$ cat src/rtl/pkt_gen_out.sv
// Packet generator: turns AXI write beats into NoC flits (head + one flit per beat)
// behind a single output register that is gated by the router's per-VC ready.
module pkt_gen_out #(
  parameter int FLIT_WIDTH    = 34,
  parameter int FLIT_TP_WIDTH = 2,
  parameter int N_VIRT_CHN    = 3,
  parameter int VC_WIDTH      = 2,
  parameter int X_WIDTH       = 2,
  parameter int Y_WIDTH       = 2,
  parameter int PKT_SZ_WIDTH  = 9
) (
  input  logic                                clk,
  input  logic                                arst,
  input  logic                                req_valid_i,
  input  logic                                req_new_i,
  input  logic                                req_last_i,
  input  logic [VC_WIDTH-1:0]                 req_vc_id_i,
  input  logic [PKT_SZ_WIDTH-1:0]             req_pkt_sz_i,
  input  logic [FLIT_WIDTH-FLIT_TP_WIDTH-1:0] req_flit_data_i,
  output logic                                req_ready_o,
  input  logic [X_WIDTH-1:0]                  x_dest_i,
  input  logic [Y_WIDTH-1:0]                  y_dest_i,
  output logic [FLIT_WIDTH-1:0]               flit_o,
  output logic [VC_WIDTH-1:0]                 flit_vc_o,
  output logic                                flit_valid_o,
  input  logic [N_VIRT_CHN-1:0]               vc_ready_i,
  output logic                                busy_o,
  output logic                                err_o
);

  localparam int PW = FLIT_WIDTH - FLIT_TP_WIDTH;
  localparam int HW = X_WIDTH + Y_WIDTH + PKT_SZ_WIDTH;

  localparam logic [FLIT_TP_WIDTH-1:0] TP_HEAD = FLIT_TP_WIDTH'(2'b00);
  localparam logic [FLIT_TP_WIDTH-1:0] TP_BODY = FLIT_TP_WIDTH'(2'b01);
  localparam logic [FLIT_TP_WIDTH-1:0] TP_TAIL = FLIT_TP_WIDTH'(2'b10);

  typedef enum logic [0:0] {S_IDLE = 1'b0, S_BODY = 1'b1} state_e;

  state_e                    state_q, state_d;
  logic                      valid_q, valid_d;
  logic [FLIT_WIDTH-1:0]     flit_q, flit_d;
  logic [VC_WIDTH-1:0]       vc_q, vc_d;
  logic [VC_WIDTH-1:0]       vc_lat_q, vc_lat_d;
  logic [PKT_SZ_WIDTH-1:0]   sz_lat_q, sz_lat_d;
  logic [PKT_SZ_WIDTH-1:0]   beat_cnt_q, beat_cnt_d;
  logic                      err_q, err_d;

  logic                      out_free_s;
  logic                      xfer_s;
  logic                      head_ld_s;
  logic                      body_acc_s;
  logic                      orphan_s;
  logic                      exp_last_s;
  logic                      is_tail_s;
  logic [PKT_SZ_WIDTH:0]     cnt_p1_s;

  // Ready of one VC; VC ids beyond N_VIRT_CHN read as not ready.
  function automatic logic vc_rdy(input logic [N_VIRT_CHN-1:0] rdy,
                                  input logic [VC_WIDTH-1:0]   vc);
    logic r;
    r = 1'b0;
    for (int i = 0; i < N_VIRT_CHN; i++) begin
      r = r | ((vc == VC_WIDTH'(i)) & rdy[i]);
    end
    return r;
  endfunction

  assign out_free_s = ~valid_q | vc_rdy(vc_ready_i, vc_q);
  assign xfer_s     = valid_q & vc_rdy(vc_ready_i, vc_q);
  assign cnt_p1_s   = {1'b0, beat_cnt_q} + (PKT_SZ_WIDTH+1)'(1);
  assign exp_last_s = (cnt_p1_s >= {1'b0, sz_lat_q});
  assign is_tail_s  = req_last_i | exp_last_s;

  // State register
  always_ff @(posedge clk or posedge arst) begin
    if (arst) begin
      state_q <= S_IDLE;
    end else begin
      state_q <= state_d;
    end
  end

  // Next-state logic
  always_comb begin
    state_d = state_q;
    case (state_q)
      S_IDLE: begin
        if (head_ld_s) state_d = S_BODY;
        else           state_d = S_IDLE;
      end
      S_BODY: begin
        if (body_acc_s && is_tail_s) state_d = S_IDLE;
        else                         state_d = S_BODY;
      end
      default: state_d = S_IDLE;
    endcase
  end

  // FSM outputs: beat handshake and load strobes
  always_comb begin
    req_ready_o = 1'b0;
    head_ld_s   = 1'b0;
    body_acc_s  = 1'b0;
    orphan_s    = 1'b0;
    case (state_q)
      S_IDLE: begin
        // The head beat is left pending; only orphan beats are swallowed here.
        req_ready_o = req_valid_i & ~req_new_i;
        head_ld_s   = req_valid_i & req_new_i & out_free_s;
        orphan_s    = req_valid_i & ~req_new_i;
      end
      S_BODY: begin
        req_ready_o = out_free_s;
        body_acc_s  = req_valid_i & out_free_s;
      end
      default: begin
        req_ready_o = 1'b0;
      end
    endcase
  end

  // Datapath next-state: output stage, packet context, error pulse
  always_comb begin
    valid_d    = valid_q;
    flit_d     = flit_q;
    vc_d       = vc_q;
    vc_lat_d   = vc_lat_q;
    sz_lat_d   = sz_lat_q;
    beat_cnt_d = beat_cnt_q;
    err_d      = orphan_s | (body_acc_s & (req_last_i != exp_last_s));
    if (head_ld_s) begin
      valid_d    = 1'b1;
      flit_d     = {TP_HEAD, {(PW-HW){1'b0}}, x_dest_i, y_dest_i, req_pkt_sz_i};
      vc_d       = req_vc_id_i;
      vc_lat_d   = req_vc_id_i;
      sz_lat_d   = req_pkt_sz_i;
      beat_cnt_d = '0;
    end else if (body_acc_s) begin
      valid_d    = 1'b1;
      flit_d     = {(is_tail_s ? TP_TAIL : TP_BODY), req_flit_data_i};
      vc_d       = vc_lat_q;
      beat_cnt_d = beat_cnt_q + PKT_SZ_WIDTH'(1);
    end else if (xfer_s) begin
      valid_d    = 1'b0;
    end else begin
      valid_d    = valid_q;
    end
  end

  // Datapath registers
  always_ff @(posedge clk or posedge arst) begin
    if (arst) begin
      valid_q    <= 1'b0;
      flit_q     <= '0;
      vc_q       <= '0;
      vc_lat_q   <= '0;
      sz_lat_q   <= '0;
      beat_cnt_q <= '0;
      err_q      <= 1'b0;
    end else begin
      valid_q    <= valid_d;
      flit_q     <= flit_d;
      vc_q       <= vc_d;
      vc_lat_q   <= vc_lat_d;
      sz_lat_q   <= sz_lat_d;
      beat_cnt_q <= beat_cnt_d;
      err_q      <= err_d;
    end
  end

  assign flit_o       = flit_q;
  assign flit_vc_o    = vc_q;
  assign flit_valid_o = valid_q;
  assign busy_o       = (state_q == S_BODY);
  assign err_o        = err_q;

endmodule

$ cat config.mk
export PLATFORM = asap7
export DESIGN_NAME = pkt_gen_out
export DESIGN_NICKNAME = d
export VERILOG_FILES = /design/src/rtl/pkt_gen_out.sv
export SDC_FILE = /design/constraint.sdc
export NUM_CORES = 1
export LEC_CHECK = 0
export ABC_AREA = 0
export BUFFER_PORTS_ARGS = -buffer_cell BUFx3_ASAP7_75t_R
export CAP_MARGIN = 20
export CORE_UTILIZATION = 48
export CORNER = WC
export CTS_CLUSTER_DIAMETER = 40
export DETAILED_ROUTE_END_ITERATION = 8
export GPL_TIMING_DRIVEN = 0
export PLACE_DENSITY_LB_ADDON = 0.3
export RECOVER_POWER = 25
export SYNTH_ARGS = -nofsm -noshare
export SYNTH_HDL_FRONTEND = slang
export SYNTH_SLANG_ARGS = --single-unit
$ cat constraint.sdc
# times in ps, capacitances in fF
create_clock -name clk -period 1280 [get_ports clk]
set_input_delay 128 -clock clk [delete_from_list [all_inputs] [get_ports clk]]
set_output_delay 128 -clock clk [all_outputs]
set_load 2 [all_outputs]
Word level (Yosys, flattened, before mapping)
Cells that the tools add are included.
W data, S select, Z words.
Storage, ports and cells
  flip-flop bits (word level): 59
  bits in latches: 0
  RAM bits: 0
  memory bits (read-only): 0
  output and inout bits: 40
  logic and storage cells: 52
  memories kept: 0
Cells by class
  add/subtract/negate cells: 2
  multiply operators: 0
  div/mod/pow operators: 0
  magnitude comparators: 1
  eq/ne operators: 3
  shifts and indexed selects: 0
  muxes and demuxes: 17
  bitwise gates (word level): 17
  reduce and logical (&&, ||, !) cells: 4
Operators by type and width (count)
  $mux W34: 2
  $mux W9: 2
  $add A9 B1 Y10 const B: 1
  $ge A10 B9 Y1: 1
  $add A9 B1 Y9 const B: 1
  $and A1 B1 Y1: 9
  $mux W1: 8
  $mux W2: 3
  $or A1 B1 Y1: 5
  $pmux W1 S2: 2
  $not A1 Y1: 3
  $reduce_bool A3 Y1: 1
  $eq A2 B1 Y1 const B: 1
  $eq A2 B2 Y1 const B: 1
  $logic_not A2 Y1: 1
  $reduce_bool A2 Y1: 1
  $logic_and A1 B1 Y1: 1
  $ne A1 B1 Y1: 1

Longest topological paths before layout
Gate-level depths: netlist of the first run.
  word-level depth: 10
  depth in mapped cells: 10
  gate-level depth less buffers: 7

Worst setup path after synthesis of the first run
OpenSTA, ideal clock, no wires.
  kind: input port to flip-flop
  start point: input port vc_ready_i[0]
  end point: register beat_cnt_q[6]
  setup time: 34.3 ps
  data arrival time: 503.1 ps
  slack: 742.5 ps
  cell stages on the path: 9
  cells stage by stage: AND2x2 > AO21x1 > AO221x1 > BUFx2 > NAND2x1 > BUFx3 > BUFx2 > BUFx2 > OA21x2
Between the ends
  word-level cells in the longest chain between the ends: 7
  elaborated cells on any way between the ends: 10
  those cells by class: mux: 3; bitwise: 6; reduce/logical: 1
Ends and longest elaborated chain
  from (decl): line 26  | input logic [N_VIRT_CHN-1:0] vc_ready_i,
  $and A1 B1 Y1 *: line 64  | r = r | ((vc == VC_WIDTH'(i)) & rdy[i]);
  $or A1 B1 Y1 * (2 in a row): line 64
  $or A1 B1 Y1 *: line 69  | assign out_free_s = ~valid_q | vc_rdy(vc_ready_i, vc_q);
  $and A1 B1 Y1, on equally long branches: line 110, 115
  $mux W1: line 106  | case (state_q)
  $mux W9 or $reduce_bool A2 Y1 (tied branches)
  to (signal assigned): line 167  | beat_cnt_q <= beat_cnt_d;
  to (decl): line 46  | logic [PKT_SZ_WIDTH-1:0] beat_cnt_q, beat_cnt_d;
Mark *: on every way between the ends. The rest lies on a longest branch, timed or not.
A chain may end at the register's enable or synchronous reset.

Final worst setup path of the first run
  start point: register beat_cnt_q[2]
  end point: register flit_q[32], in the netlist flit_o[32]
Between the ends
  word-level cells in the longest chain between the ends: 6
Ends and longest elaborated chain
  $add A9 B1 Y10: line 71  | assign cnt_p1_s = {1'b0, beat_cnt_q} + (PKT_SZ_WIDTH+1)'(1);
  $ge A10 B9 Y1: line 72  | assign exp_last_s = (cnt_p1_s >= {1'b0, sz_lat_q});
  $or A1 B1 Y1: line 73  | assign is_tail_s = req_last_i | exp_last_s;
  $mux W2: line 141  | flit_d = {(is_tail_s ? TP_TAIL : TP_BODY), req_flit_data_i};
  $mux W34: line 139  | end else if (body_acc_s) begin
  $mux W34: line 132  | if (head_ld_s) begin
  to (signal assigned): line 163  | flit_q <= flit_d;
  to (decl): line 42  | logic [FLIT_WIDTH-1:0] flit_q, flit_d;
Every way passes these cells. The select of a mux whose other input is x is not followed.

==> impl_metrics.toml, run 1 <==
[worst_setup_path]
reg2reg_from = "beat_cnt_q[2]"
end_kind = "register"
crit_top_cell = "NOR2x1"
crit_fanout = 8
worstPathCellList = "OR5x1 -> BUFx6f -> NOR2x1 -> AND4x1 -> NOR2x1 -> AO221x2 -> NAND2x1 -> AO32x1 -> BUFx3"
r2r_setup_slack_ps = 708
cp_slowest_cell = "DFFASRHQNx1"
r2r-end = "flit_o[32]"
crit_path_start_kind = "register"
cp_top_family = "simple AND/OR/NAND/NOR gates"
critPathMaxStageDelay_ps = 139
crit_arrival_ps = 640
rr_worst_depth = 9
critPathKind = "reg2reg"
cp_data_required_time_ps = 1348
path_buf_inv = 2

[clock_network]
clock_latency_ps = 94
clock_sinks = 59
clock-root-buffer = "BUFx2"
cts_resized = 0
tritoncts = "built"
cts_buffers = 9
postCtsSetupBuffers = 0
clk_pin_slew_worst_paths_ps = 51
cts_hold_buf = 0
cts_max_level = 3
clock_path_buffers = 2

[die]
die_w_um = 11.78
die-area_um2 = 138.8
row_count = 35
coreArea_um2 = 91.85
dieHeight_um = 11.78
start_util_pct = 50.00
num_io_pins = 95

[hold_path]
min_from = "x_dest_i[0]"
min_delay_path_depth = 3
min_to = "flit_o[11]"
min_path_type = "in2reg"

[finish]
nFillCells = 497
regArea_um2 = 22.37
fin_nets = 537
multiInputGateArea_um2 = 19.49
syn2layout_area_growth_pct = 31.49
final_area_um2 = 60.39
drive_gt1_share_pct = 36.01
antenna_cells = 0

[sta]
fin_worst_skew_ps = 10.42
drv_slew = 31
final_hold_viol_count = 0
period_minus_slack_ps = 571.7
rsz0062_at_grt = "false"
worst_slew_pin_slew_ps = 381.2
slew_headroom_pct = -19.11
fin_crit_sh_pct = 44.66
tns_ps = 0
fmax_mhz = 1749
setup_viol = 0

[routing]
postRouteAntennaNets = 0
drt-initial-drc-count = 113
drt-total-wl_um = 959
vias = 3502
drt-wirelength-per-cell_um = 1.725
viasPerCell = 6.299
drc = 0
firstDrtPassIters = 4

[yosys]
ys_async_sr_fraction_pct = 100.0
syn_area_per_cell_um2 = 0.1444
synthCells = 318
yosysUniqueCellTypes = 35
synth-seq-cells = 59
seq_area_frac_synth_pct = 48.70
ys_warn_count = 1
dominantRegCellSynth = "DFFASRHQNx1"
syn_area_um2 = 45.93

[run_status]
outcome = "complete, but fails checks"
violations = "max-slew violations"

[grt]
grt-ovfl-total = 0
grt_max_degree = 31
grt_pass1_vias = 3241
grt_pass1_wl_um = 1511
gr-usage-all-layers_pct = 8.494

[placement]
place_area_um2 = 59.08
place.port_buffers = 94
finalWeightedCongestion = 0.5459
dp_hpwl_um = 729.4

[run]
drv_cap = 0

[power]
vdd_drop_max_v = 0.001269
p_leak_nw = 576.7
powerDensity_nw_per_um2 = 3924
cell usage after synthesis (4+ instances only):
master,count,area [µm²]
AND2x2,6,0.5249
AOI21x1,11,1.283
INVx1,52,2.274
OR3x1,8,0.6998
DFFASRHQNx1,59,22.37
AO21x1,17,1.487
AND3x1,8,0.6998
NAND2x1,24,2.100
OA211x2,17,1.983
AO32x1,4,0.4666
OAI21x1,6,0.6998
BUFx2,16,1.166
AO22x1,24,3.149
NOR2x1,31,2.712
OA21x2,8,0.8165
cell usage in the layout (no fill, tap or decap), drive strengths merged, types with 2 or more instances in the layout:
cell type / instances
OA21: 8
OAI21: 6
AND4: 2
AOI21: 11
XOR2: 2
INV: 54
AO22: 24
AO21: 17
BUF: 129
AND2: 6
OA211: 17
AO221: 3
OR3: 9
OR2: 2
XNOR2: 2
AO32: 4
TIEHI: 59
OR4: 2
NAND2: 24
NOR2: 31
DFFASRHQN: 59
AND3: 8
OAI22: 2
report_power, final:
group          switching, mW  internal (mW)  leakage (nW)
clock                 0.0156         0.0154          26.8
combinational         0.0571         0.0623           410
sequential            0.0143         0.0717           140
total                 0.0870          0.149           577
stage by stage:
step | hold slack (ps) | setup WS (ps) | std cells | utilization, % | power [mW]
floorplan | 85.19 | 742.5 | 376 | - | 0.1716
global placement | 89.61 | 683.3 | 540 | 63.94 | 0.2055
detailed placement | 90.31 | 682.4 | 541 | 64.32 | 0.2073
CTS | 51.50 | 706.2 | 556 | 66.06 | 0.2380
global route | 45.20 | 686.2 | 556 | 65.75 | 0.2462
finish | 53.52 | 708.3 | 556 | 65.75 | 0.2370
tightest hold or removal path, stage by stage:
cell and delay [ps]:
BUFx3 22, NOR2x1 15, NOR2x1 15
logic make-up (layout without fill, tap and decap cells):
logic type | after synthesis | count (layout) | synth area share [%]
AO/OA/AOI/OAI | 94 | 94 | 23.94
other | 1 | 59 | 0.09524
flip-flops | 59 | 59 | 48.70
adder cells (fa/ha/maj) | 1 | 1 | 0.2857
buffers and inverters | 73 | 183 | 8.762
XOR/XNOR | 4 | 4 | 1.397
AND/OR/NAND/NOR | 86 | 86 | 16.83
final cells by class:
class	instances	area share (%)
Tap cell	70	3.380
Clock buffer	13	2.342
Buffer	21	2.897
Clock inverter	2	0.3139
Timing Repair Buffer	95	13.71
Sequential cell	59	37.04
Multi-Input combinational cell	185	32.28
Tie cell	59	4.273
Inverter	52	3.766
state kept, by name, summed over array words and instances, names as in the netlist:
register / count
flit_valid_o: 1
flit_vc_o: 2
flit_o: 34
err_o: 1
vc_lat_q: 2
beat_cnt_q: 9
sz_lat_q: 9
busy_o: 1
layer usage:
layer	wire length (µm)	track usage, %
M2	351	18.33
M3	446	16.78
M4	119	4.005
M5	42	2.723
M6	0	0
M7	0	0
worst max path at each step:
stage,from,to,slack [ps],cells past startpoint
3_3_place_gp,vc_ready_i[0],beat_cnt_q[6],683,10
2_1_floorplan,vc_ready_i[0],beat_cnt_q[6],743,9
6_report,beat_cnt_q[2],flit_o[32],708,9
3_5_place_dp,vc_ready_i[0],beat_cnt_q[6],682,10
4_1_cts,flit_vc_o[1],req_ready_o,706,7
5_1_grt,flit_vc_o[1],req_ready_o,686,7
No activity file was read; power rests on OpenSTA's default activity.
==> run 2: changes to the inputs <==
==> constraint.sdc (replaced) <==
# times in ps, capacitances in fF
create_clock -name clk -period 500 [get_ports clk]
set_input_delay 50 -clock clk [delete_from_list [all_inputs] [get_ports clk]]
set_output_delay 50 -clock clk [all_outputs]
set_load 2 [all_outputs]
==> impl_metrics.toml, run 2 (synthesized netlist as in run 1, its figures left out) <==
[finish]
fin_nets = 598
layout_commonest_cell = "BUFx3"
antenna_cells = 0
drive_gt1_share_pct = 44.24
utilization_pct = 71.86
largest_register_ffs = 34
nFillCells = 453
multiInputGateArea_um2 = 19.83
final_area_um2 = 66.00
regArea_um2 = 22.37
syn2layout_area_growth_pct = 43.71
final_cell_mix = "BUFx3, BUFx2, DFFASRHQNx1, TIEHIx1, INVx1"

[sta]
worst_hold_slack_ps = 9.062
setup_viol = 4
drv_slew = 0
rsz0062_at_grt = "true"
period_minus_slack_ps = 516.2
fin_worst_skew_ps = 9.597
fin_crit_sh_pct = 103.2
setup_slack_ps = -16.16
worst_slew_pin_slew_ps = 205.8
fmax_mhz = 1937
tns_ps = -39.58
slew_headroom_pct = 35.68
final_hold_viol_count = 0

[routing]
viasPerCell = 6.075
postRouteAntennaNets = 0
drt-initial-drc-count = 46
vias = 3748
drt-total-wl_um = 980
drc = 0
firstDrtPassIters = 4
drt-wirelength-per-cell_um = 1.588

[run_status]
violations = "negative setup slack"
outcome = "complete, but fails checks"

[placement]
finalWeightedCongestion = 0.5324
dp_hpwl_um = 718.7
pre_cts_ws_ps = -41.85
place_area_um2 = 59.41
place.port_buffers = 94

[power]
clockPowerShare_pct = 12.7
seqPwrFrac_pct = 34.3
switchingPower_mw = 0.2260
comb_power_share_pct = 52.9
powerDensity_nw_per_um2 = 9599
p_int_mw = 0.4069
vdd_drop_max_v = 0.003356
p_leak_nw = 673.9
switching_share_pct = 35.66

[grt]
gr-usage-all-layers_pct = 8.719
grt_max_degree = 30
grt-ovfl-total = 0
grt_pass1_vias = 3548
grt_pass1_wl_um = 1572

[die]
coreArea_um2 = 91.85
num_io_pins = 95
start_util_pct = 50.00
die_w_um = 11.78
row_count = 35
dieHeight_um = 11.78
die-area_um2 = 138.8

[clock_network]
clock_path_buffers = 2
cts_buffers = 9
clock_sinks = 59
tritoncts = "built"
clk_pin_slew_worst_paths_ps = 46
clock-root-buffer = "BUFx2"
clock_latency_ps = 92
cts_max_level = 3

[hold_path]
min_delay_path_depth = 4
min_from = "req_flit_data_i[6]"
min_to = "flit_o[6]"
min_path_type = "in2reg"

[worst_setup_path]
path_buf_inv = 2
crit_top_cell = "BUFx6f"
crit_path_start_kind = "register"
end_kind = "register"
crit_fanout = 5
crit_arrival_ps = 580
critPathMaxStageDelay_ps = 121
worstPathCellList = "OR5x1 -> BUFx6f -> OR3x1 -> AO32x1 -> NOR2x1 -> AO221x2 -> BUFx6f -> AO21x1 -> AO22x1"
critPathKind = "reg2reg"
cp_top_family = "compound AO/OA/AOI/OAI gates"
r2r-end = "flit_o[33]"
reg2reg_from = "beat_cnt_q[2]"
cp_slowest_cell = "DFFASRHQNx1"
r2r_setup_slack_ps = -16
rr_worst_depth = 9
cp_data_required_time_ps = 564

[run]
drv_cap = 0
## run 2: worst max-delay path by stage
| stage | endpoint | start | cells past startpoint |
|---|---|---|---|
| after floorplan | err_o | beat_cnt_q[4] | 9 |
| after detailed placement | err_o | beat_cnt_q[2] | 8 |
| final | flit_o[33] | beat_cnt_q[2] | 9 |
| after global placement | err_o | beat_cnt_q[2] | 8 |
| after CTS | err_o | beat_cnt_q[4] | 9 |
| after global routing | flit_o[33] | beat_cnt_q[2] | 9 |
## run 2: power by group through the flow
stage | Sequential [mW] | Combinational (mW) | Clock [mW]
floorplan | 0.217 | 0.222 | 0
global placement | 0.222 | 0.302 | 0
detailed placement | 0.223 | 0.308 | 0
CTS | 0.219 | 0.321 | 0.0814
global route | 0.221 | 0.352 | 0.0859
finish | 0.218 | 0.335 | 0.0807
## run 2: cell type report
| class | instances | area share [%] |
|---|---|---|
| flip-flops and latches | 59 | 33.89 |
| repair buffers | 158 | 20.17 |
| multi-input cells | 185 | 30.04 |
| inverters | 52 | 3.468 |
| tie cells | 59 | 3.910 |
| clock buffers | 15 | 2.518 |
| plain buffers | 19 | 2.916 |
| well taps | 70 | 3.093 |
## run 2: worst register-to-register path: stages (launching register included)
cell,delay [ps]
DFFASRHQNx1,121
OR5x1,77
BUFx6f,35
OR3x1,46
AO32x1,51
NOR2x1,20
AO221x2,55
BUFx6f,30
AO21x1,25
AO22x1,32
## run 2: through the flow
step / instances / total power [mW]
after floorplan: 376 / 0.4391
after global placement: 540 / 0.5241
after detailed placement: 542 / 0.5304
after CTS: 604 / 0.6218
after global routing: 617 / 0.6582
final: 617 / 0.6336
## run 2: repair_timing
item,in CTS,in global routing
setup buffers,10,8
gates resized for setup,17,5
pin swaps,9,10
hold buffers,37,7
endpoints found under the hold margin,56,7
setup endpoints to repair,55,38
## run 2: per-layer routing
metal | GRT usage, % | vias to the layer above | part of all wire [%] | routed length, µm
M1 | - | 1455 | - | -
M2 | 19.08 | 1995 | 37 | 365
M3 | 17.34 | 254 | 47 | 460
M4 | 3.683 | 44 | 12 | 113
M5 | 2.784 | 0 | 4.2 | 41
M6 | 0 | 0 | 0 | 0
M7 | 0 | - | 0 | 0
==> run 3: changes to the inputs <==
--- a/config.mk
+++ b/config.mk
@@ -15,6 +15,7 @@
 export GPL_TIMING_DRIVEN = 0
 export PLACE_DENSITY_LB_ADDON = 0.3
 export RECOVER_POWER = 25
+export REMOVE_ABC_BUFFERS = 1
 export SYNTH_ARGS = -nofsm -noshare
 export SYNTH_HDL_FRONTEND = slang
 export SYNTH_SLANG_ARGS = --single-unit
==> impl_metrics.toml, run 3 (synthesized netlist as in run 1, its figures left out) <==
[run_status]
outcome = "complete, but fails checks"
violations = "negative setup slack"

[finish]
fin_nets = 611
syn2layout_area_growth_pct = 47.87
utilization_pct = 73.94
final_cell_mix = "BUFx3, BUFx2, DFFASRHQNx1, TIEHIx1, INVx1"
layout_commonest_cell = "BUFx3"
drive_gt1_share_pct = 46.35
largest_register_ffs = 34
antenna_cells = 0
instances_no_fill = 631

[sta]
period_minus_slack_ps = 509.6
slew_headroom_pct = 37.57
drv_slew = 0
worst_slew_pin_slew_ps = 199.8
worst_hold_slack_ps = 4.001
fin_crit_sh_pct = 101.9
final_hold_viol_count = 0
fin_worst_skew_ps = 8.431
setup_slack_ps = -9.644
rsz0062_at_grt = "true"
setup_viol = 4
fmax_mhz = 1962

[worst_setup_path]
crit_path_start_kind = "register"
end_kind = "register"
crit_arrival_ps = 575
critPathKind = "reg2reg"
r2r_setup_slack_ps = -10
cp_data_required_time_ps = 565
crit_fanout = 6

[grt]
grt_pass1_vias = 3619
grt-ovfl-total = 0
grt_pass1_wl_um = 1613
grt_max_degree = 30
gr-usage-all-layers_pct = 8.991

[die]
coreArea_um2 = 91.85
row_count = 35
dieHeight_um = 11.78
num_io_pins = 95
start_util_pct = 50.00
die_w_um = 11.78
die-area_um2 = 138.8

[placement]
dp.cells = 531
dp_hpwl_um = 691.7
pre_cts_ws_ps = -58.08
place.port_buffers = 94
finalWeightedCongestion = 0.5328

[clock_network]
clock-root-buffer = "BUFx2"
clk_pin_slew_worst_paths_ps = 49
clock_sinks = 59
cts_max_level = 3
cts_buffers = 9
clock_path_buffers = 2
clock_latency_ps = 93
tritoncts = "built"

[routing]
drt-initial-drc-count = 86
viasPerCell = 6.094
drt-wirelength-per-cell_um = 1.615
firstDrtPassIters = 4
drt-total-wl_um = 1019
vias = 3845
drc = 0
postRouteAntennaNets = 0

[power]
vdd_drop_max_v = 0.004236
p_total_mw = 0.6379
powerDensity_nw_per_um2 = 9393
p_leak_nw = 720.4

[run]
drv_cap = 0

[hold_path]
min_path_type = "in2reg"
-- run 3: cell count changes in the layout (fill, tap and decap cells not counted), moves of 2 or more --
cell     before  now
NOR2x1       30   27
BUFx2        71   88
BUFx12f       0    7
BUFx4f        3    0
BUFx6f        7    3
INVx4         0    2
NOR2x2        1    4
BUFx3       105  101
BUFx8         3    0
-- run 3: area by class of cell --
cell class / count / area, µm²
Timing Repair Buffer: 190 / 16.87
Clock inverter: 4 / 0.3499
Tie cell: 59 / 2.581
Sequential cell: 59 / 22.37
Multi-Input combinational cell: 185 / 20.15
Clock buffer: 12 / 1.268
Inverter: 52 / 2.289
Fill cell: 460 / 23.94
Tap cell: 70 / 2.041
-- run 3: final timing paths --
path | startpoint | to | cells after the start
max in group asynchronous | arst | sz_lat_q[4] | 6
worst max-delay path | beat_cnt_q[2] | err_o | 8
worst min-delay path | req_pkt_sz_i[2] | sz_lat_q[2] | 4
worst max register to register | beat_cnt_q[2] | err_o | 8
min in group asynchronous | arst | flit_o[30] | 5
worst min register to register | sz_lat_q[0] | sz_lat_q[0] | 1
-- run 3: power breakdown --
| part | internal (mW) | switching [mW] | leakage [nW] |
|---|---|---|---|
| Sequential | 0.183 | 0.0345 | 140 |
| Combinational | 0.183 | 0.157 | 554 |
| Clock | 0.0371 | 0.0423 | 26.9 |
-- run 3: through the flow --
step	setup TNS, ps	area [µm²]
global placement	-14372	56.98
CTS	-12.86	65.51
floorplan	-9477	46.71
global route	-101.8	67.91
detailed placement	-953.4	59.11
finish	-13.89	67.91
-- run 3: timing repair --
action / in CTS / in global routing
endpoints found under the hold margin: 76 / 11
endpoints found under the setup margin: 46 / 22
resized for setup: 8 / 17
setup buffers: 12 / 15
hold buffers: 46 / 11
pin swaps: 4 / 14
-- run 3: routing by layer --
| layer | wire, µm | track usage [%] |
|---|---|---|
| M5 | 60 | 3.782 |
| M3 | 515 | 19.11 |
| M6 | 0 | 0 |
| M4 | 103 | 2.865 |
| M2 | 339 | 18.24 |
| M7 | 0 | 0 |
-- run 3: critical path, cell delays in order (launching register included) --
cell         delay [ps]
DFFASRHQNx1         109
BUFx3                45
OR4x1                83
XNOR2x2              49
AO21x1               35
OAI22x1              20
AO221x2              62
AND4x2               53
OR3x2                25
